`src/rtl/mul_arb_pkg.sv`:
```
// Shared types and constants for the multiplier arbiter.
//   state_t : arbiter FSM states (IDLE/ISSUE/WAIT/RESP)
//   DEF_*   : default parameter values
//   idx_w() : width of a binary requester index
package mul_arb_pkg;

    typedef enum logic [1:0] {
        IDLE  = 2'd0,
        ISSUE = 2'd1,
        WAIT  = 2'd2,
        RESP  = 2'd3
    } state_t;

    localparam int unsigned DEF_WIDTH = 32;
    localparam int unsigned DEF_NREQ  = 2;

    // Binary index width for n requesters (at least one bit).
    function automatic int unsigned idx_w(input int unsigned n);
        return (n > 1) ? $clog2(n) : 1;
    endfunction

endpackage

```
`src/rtl/mul_arbiter_rr.sv`:
```
// Round-robin priority picker: first set request at or after ptr, wrapping.
//   req   : request vector
//   ptr   : highest-priority requester index
//   grant : one-hot winner (zero when no request)
//   idx   : binary winner index
//   any   : at least one request set
module rr_arbiter
    import mul_arb_pkg::*;
#(
    parameter int unsigned NREQ = DEF_NREQ,
    parameter int unsigned IW   = idx_w(NREQ)
) (
    input  logic [NREQ-1:0] req,
    input  logic [IW-1:0]   ptr,
    output logic [NREQ-1:0] grant,
    output logic [IW-1:0]   idx,
    output logic            any
);

    int unsigned cand;

    // Scan from ptr upward, modulo NREQ; first hit wins.
    always_comb begin
        grant = '0;
        idx   = '0;
        any   = 1'b0;
        cand  = 0;
        for (int unsigned i = 0; i < NREQ; i++) begin
            cand = (32'(ptr) + i) % NREQ;
            if (!any && req[IW'(cand)]) begin
                any               = 1'b1;
                idx               = IW'(cand);
                grant[IW'(cand)]  = 1'b1;
            end
        end
    end

endmodule

```
`src/rtl/mul_arbiter.sv`:
```
// Shares one iterative multiplier core among NREQ requesters with
// round-robin arbitration and a valid/ready response channel.
// Optional watchdog: define MUL_ARB_TIMEOUT_EN to abort WAIT after TIMEOUT
// cycles with rsp_err=1 and rsp_data=0.
//   clk, rst              : clock, async active-high reset
//   req_valid/req_ready   : operand request handshake (req_ready one-hot, comb)
//   req_a, req_b          : per-requester operands, slice k = requester k
//   rsp_valid/rsp_ready   : result handshake (rsp_valid one-hot)
//   rsp_data, rsp_err     : product and watchdog-abort flag
//   busy                  : FSM not idle
//   mul_start/a/b         : core start pulse and registered operands
//   mul_done/mul_product  : core completion pulse and result
module mul_arbiter
    import mul_arb_pkg::*;
#(
    parameter int unsigned NREQ    = DEF_NREQ,
    parameter int unsigned WIDTH   = DEF_WIDTH,
    parameter int unsigned TIMEOUT = 40
) (
    input  logic                   clk,
    input  logic                   rst,
    input  logic [NREQ-1:0]        req_valid,
    output logic [NREQ-1:0]        req_ready,
    input  logic [NREQ*WIDTH-1:0]  req_a,
    input  logic [NREQ*WIDTH-1:0]  req_b,
    output logic [NREQ-1:0]        rsp_valid,
    input  logic [NREQ-1:0]        rsp_ready,
    output logic [2*WIDTH-1:0]     rsp_data,
    output logic                   rsp_err,
    output logic                   busy,
    output logic                   mul_start,
    output logic [WIDTH-1:0]       mul_a,
    output logic [WIDTH-1:0]       mul_b,
    input  logic                   mul_done,
    input  logic [2*WIDTH-1:0]     mul_product
);

    localparam int unsigned IW = idx_w(NREQ);
    localparam int unsigned PW = 2 * WIDTH;

    // Elaboration-time parameter sanity.
    if (NREQ < 2 || TIMEOUT < 1) begin : g_bad_params
        $error("mul_arbiter: requires NREQ >= 2 and TIMEOUT >= 1");
    end

    state_t           state, state_nxt;
    logic [IW-1:0]    ptr, ptr_nxt;
    logic [IW-1:0]    g, g_nxt;
    logic [WIDTH-1:0] a_nxt, b_nxt;
    logic [PW-1:0]    data_nxt;

    logic [NREQ-1:0]  arb_grant;
    logic [IW-1:0]    arb_idx;
    logic             arb_any;

    logic [WIDTH-1:0] a_arr [NREQ];
    logic [WIDTH-1:0] b_arr [NREQ];

`ifdef MUL_ARB_TIMEOUT_EN
    localparam int unsigned CW = $clog2(TIMEOUT + 1);
    logic [CW-1:0] cnt, cnt_nxt;
    logic          err_nxt;
`else
    assign rsp_err = 1'b0;
`endif

    // Unpack flat operand buses into per-requester views.
    for (genvar k = 0; k < NREQ; k++) begin : g_unpack
        assign a_arr[k] = req_a[k*WIDTH +: WIDTH];
        assign b_arr[k] = req_b[k*WIDTH +: WIDTH];
    end

    rr_arbiter #(.NREQ(NREQ), .IW(IW)) u_rr (
        .req   (req_valid),
        .ptr   (ptr),
        .grant (arb_grant),
        .idx   (arb_idx),
        .any   (arb_any)
    );

    // Decodes of registered state.
    assign req_ready = (state == IDLE) ? arb_grant : '0;
    assign rsp_valid = (state == RESP) ? (NREQ'(1) << g) : '0;
    assign mul_start = (state == ISSUE);
    assign busy      = (state != IDLE);

    // Next-state and register update values.
    always_comb begin
        state_nxt = state;
        ptr_nxt   = ptr;
        g_nxt     = g;
        a_nxt     = mul_a;
        b_nxt     = mul_b;
        data_nxt  = rsp_data;
`ifdef MUL_ARB_TIMEOUT_EN
        cnt_nxt   = cnt;
        err_nxt   = rsp_err;
`endif
        unique case (state)
            IDLE: begin
                if (arb_any) begin
                    g_nxt     = arb_idx;
                    a_nxt     = a_arr[arb_idx];
                    b_nxt     = b_arr[arb_idx];
                    state_nxt = ISSUE;
                end
            end
            ISSUE: begin
                state_nxt = WAIT;
`ifdef MUL_ARB_TIMEOUT_EN
                cnt_nxt   = '0;
`endif
            end
            WAIT: begin
                if (mul_done) begin
                    data_nxt  = mul_product;
                    state_nxt = RESP;
`ifdef MUL_ARB_TIMEOUT_EN
                    err_nxt   = 1'b0;
`endif
                end
`ifdef MUL_ARB_TIMEOUT_EN
                // Last permitted WAIT cycle without done: abort.
                else if (cnt == CW'(TIMEOUT - 1)) begin
                    data_nxt  = '0;
                    err_nxt   = 1'b1;
                    state_nxt = RESP;
                end else begin
                    cnt_nxt   = cnt + 1'b1;
                end
`endif
            end
            RESP: begin
                if (rsp_ready[g]) begin
                    ptr_nxt   = (g == IW'(NREQ - 1)) ? '0 : g + 1'b1;
                    state_nxt = IDLE;
                end
            end
            default: state_nxt = IDLE;
        endcase
    end

    always_ff @(posedge clk or posedge rst) begin
        if (rst) begin
            state    <= IDLE;
            ptr      <= '0;
            g        <= '0;
            mul_a    <= '0;
            mul_b    <= '0;
            rsp_data <= '0;
`ifdef MUL_ARB_TIMEOUT_EN
            cnt      <= '0;
            rsp_err  <= 1'b0;
`endif
        end else begin
            state    <= state_nxt;
            ptr      <= ptr_nxt;
            g        <= g_nxt;
            mul_a    <= a_nxt;
            mul_b    <= b_nxt;
            rsp_data <= data_nxt;
`ifdef MUL_ARB_TIMEOUT_EN
            cnt      <= cnt_nxt;
            rsp_err  <= err_nxt;
`endif
        end
    end

endmodule
```
`config.mk`:
```
export PLATFORM = asap7
export DESIGN_NAME = mul_arbiter
export DESIGN_NICKNAME = d
export VERILOG_FILES = /design/src/rtl/mul_arb_pkg.sv /design/src/rtl/mul_arbiter_rr.sv /design/src/rtl/mul_arbiter.sv
export SDC_FILE = /design/constraint.sdc
export NUM_CORES = 1
export LEC_CHECK = 0
export BUFFER_PORTS_ARGS = -buffer_cell BUFx2_ASAP7_75t_R
export CORE_MARGIN = 1
export CORE_UTILIZATION = 45
export CORNER = TC
export CTS_CLUSTER_DIAMETER = 5
export DETAILED_ROUTE_END_ITERATION = 7
export PLACE_DENSITY = 0.78
export REMOVE_ABC_BUFFERS = 1
export SLEW_MARGIN = 20
export SYNTH_ARGS = -nofsm -noshare
export SYNTH_HDL_FRONTEND = slang
export SYNTH_HIERARCHICAL = 1
export SYNTH_MINIMUM_KEEP_SIZE = 0
export SYNTH_SLANG_ARGS = --single-unit
```
`constraint.sdc`:
```
# times in ps, capacitances in fF
create_clock -name clk -period 349 [get_ports clk]
set_input_delay 0 -clock clk [delete_from_list [all_inputs] [get_ports clk]]
set_output_delay 0 -clock clk [all_outputs]
set_load 10 [all_outputs]
```
==> reports/results.txt <==
Status: finished with violations
Failing checks: hold timing
Final Cycle Share: 99.6%
Synth unique cells: 24
Crit path capture type: register
P per Cell Area: 19400 nW/um2
Reg2reg setup slack: 2 ps
Clk root buf: BUFx4
Hold path endpoint: mul_a[0]
# Post-CTS Setup Buffers: 0
Antenna diode count: 0
CP max FO: 74
Number of global-route vias before repair: 9541
Top achievable clock speed: 2880 MHz
Worst reg2reg endpoint: mul_b[22]
Pre-antenna DRT Iters: 4
WL/cell: 2.08 um
Die Ht: 17.1 um
Synth Instances: 792
Synthesis Warnings: 33
Mean Syn Cell Area: 0.129 um2
Core Rows: 55
Clk slew on worst S/H paths: 17 ps
Fill cells: 704
Grt ovf: 0
Worst hold slack: -6.03 ps
Initial Util: 45.9%
Multi-input logic area: 36.1 um2
WL final: 4.10 mm
Reg area: 50.0 um2
Share of cells above drive strength 1: 57.3%
Required time worst endpoint: 414 ps
Core area: 223 um2
CP Class: register to register
Data arrival, critical path: 413 ps
Post-synth top area share: 49.0%
Clock Sinks: 132
Final setup violation count: 0
R2R cell count: 9
Hold depth: 6
Die width: 17.1 um
Global-route wire length before repair: 4.71 mm
RSZ-0062 raised after global routing: no
Worst-Skew Late Latency: 82 ps
Slew headroom: 42.7%
Design Area, Final: 183 um2
Final Max Slew Viols: 0
Largest net degree at the start of global routing: 75
Synth Register Bits: 132
Final ANT Viol Nets: 0
Synthesized cell area: 102 um2
Total CTS buffers: 17
Final TNS setup: 0 ps
H-tree depth: 4
Gr usage total: 12.7%
Worst IR Drop VDD: 10600 uV
Tightest Hold Check Type: input pin to register
Die area: 291 um2
Post-place instance area: 133 um2
# DRC: 0
Fin. Hold Viols: 2
DRT iter0 DRCs: 254
Setup crit start kind: register
Via count: 12237
Skew final: 4.57 ps
Top post-synthesis cells by area: DFFASRHQNx1 (49%), AOI21x1 (15%), INVx1 (11%)
Number of top-level pins: 334
Sequential fraction of the synthesis area: 49.0%
HP Start: req_a[0]
Worst Max-Slew Pin Slew: 183 ps
Final Wtd Congestion: 0.576
Leak: 143 nW
Dpl hpwl: 1.94 mm
Syn-to-layout area delta: 78.8%
Max Root-Sink Buffers: 2
Reg-to-reg startpoint: ptr
Area leader, netlist: DFFASRHQNx1
# nets final: 2045
CTS tree: built
I/O Buffers: 332
Tmin final: 347 ps
Post-DR vias/cell: 6.21
Max_cap viols: 0
## layout by cell type, fill, tap and decap left out, types with 2 or more instances in the layout
master,instances
AND3x1,66
NOR2x1,2
AOI21x1,129
BUFx4,2
DFFASRHQNx1,132
BUFx6f,7
INVx5,4
INVx2,2
NAND2x1,67
BUFx2,937
INVx6,3
INVx4,2
AO21x1,2
BUFx3,10
BUFx8,2
BUFx16f,2
TIEHIx1,132
BUFx10,16
OA211x2,64
OA21x2,5
INVx1,259
INVx3,3
## routing by layer
metal	global-route usage, %	routed length [um]	vias to the layer above	share of wire, %
M2	26.3	1080	6190	26
M6	0	1	0	0.024
M3	24.8	2060	1455	50
M5	3.45	188	2	4.6
M7	0	0	-	0
M4	8.12	773	208	19
M1	-	-	4382	-
## final cells by class
type / instances / share of cell area (%)
multi-input combinational: 344 / 19.7
tie: 133 / 3.18
inverter: 262 / 6.30
sequential: 132 / 27.4
clock buffer: 20 / 2.07
timing repair buffer: 956 / 38.8
clock inverter: 12 / 0.766
tap: 110 / 1.76
## Yosys cell counts
cell and instances:
INVx1 260, OR3x1 1, AND2x2 1, BUFx2 34
NOR2x1 2, NAND2x1 67, NAND2x2 1, NAND3x1 1
OA21x2 5, OR2x4 1, BUFx6f 8, AND3x1 66
AND2x4 1, OA211x2 64, INVx2 2, OR2x2 1
AOI21x1 129, BUFx3 10, TIEHIx1 1, AO221x1 1
AO21x1 2, AND3x2 1, TIELOx1 1, DFFASRHQNx1 132
## stage by stage
stage / instances / hold slack, ps / utilization, % / power, W / setup slack (ps)
2_1_floorplan: 871 / 23.8 / - / 0.00232 / -124
3_3_place_gp: 1331 / 41.7 / 59.6 / 0.00270 / 66.5
3_5_place_dp: 1331 / 42.1 / 59.6 / 0.00272 / 62.6
4_1_cts: 1638 / -46.3 / 70.9 / 0.00332 / 0.226
5_1_grt: 1969 / -8.85 / 82.0 / 0.00362 / 2.48
6_report: 1969 / -6.03 / 82.0 / 0.00355 / 1.50
## flip-flops by register name, indices dropped and copies added (netlist names)
register  count
ptr           1
state         2
mul_b        32
g             1
mul_a        32
rsp_data     64
## power by group
group	switching (W)	total [W]	internal, W
Sequential	0.000202	0.000996	0.000794
Clock	0.000210	0.000452	0.000242
Combinational	0.00139	0.00210	0.000706
Total	0.00181	0.00355	0.00174
## how the worst max path moves through the flow
stage,from,to,slack [ps]
2_1_floorplan,state[0],g,-124
3_3_place_gp,state[0],rsp_data[11],66
3_5_place_dp,state[0],rsp_data[16],63
4_1_cts,state[1],mul_start,0.2
5_1_grt,ptr,mul_a[0],2
6_report,ptr,mul_b[22],2
## kinds of logic (layout without fill, tap and decap cells)
family | after synthesis | in the layout | share of synthesized area, %
compound gates | 201 | 201 | 22.8
buf+inv | 314 | 1250 | 15.7
flops | 132 | 132 | 49.0
other cells | 2 | 133 | 0.0856
simple gates | 143 | 143 | 12.5
## worst max-delay path: stages (launching register included)
cell and delay (ps):
DFFASRHQNx1 56, INVx1 23, OA21x2 34, BUFx6f 43, NAND2x1 18, BUFx2 23, OA211x2 36, BUFx2 23
AOI21x1 13, BUFx2 20
## repair_timing
action,in CTS,in global routing
hold endpoints to repair,192,224
hold buffers,275,329
resized for setup,0,1
setup endpoints to repair,0,1
(Power assumes the default switching activity.)
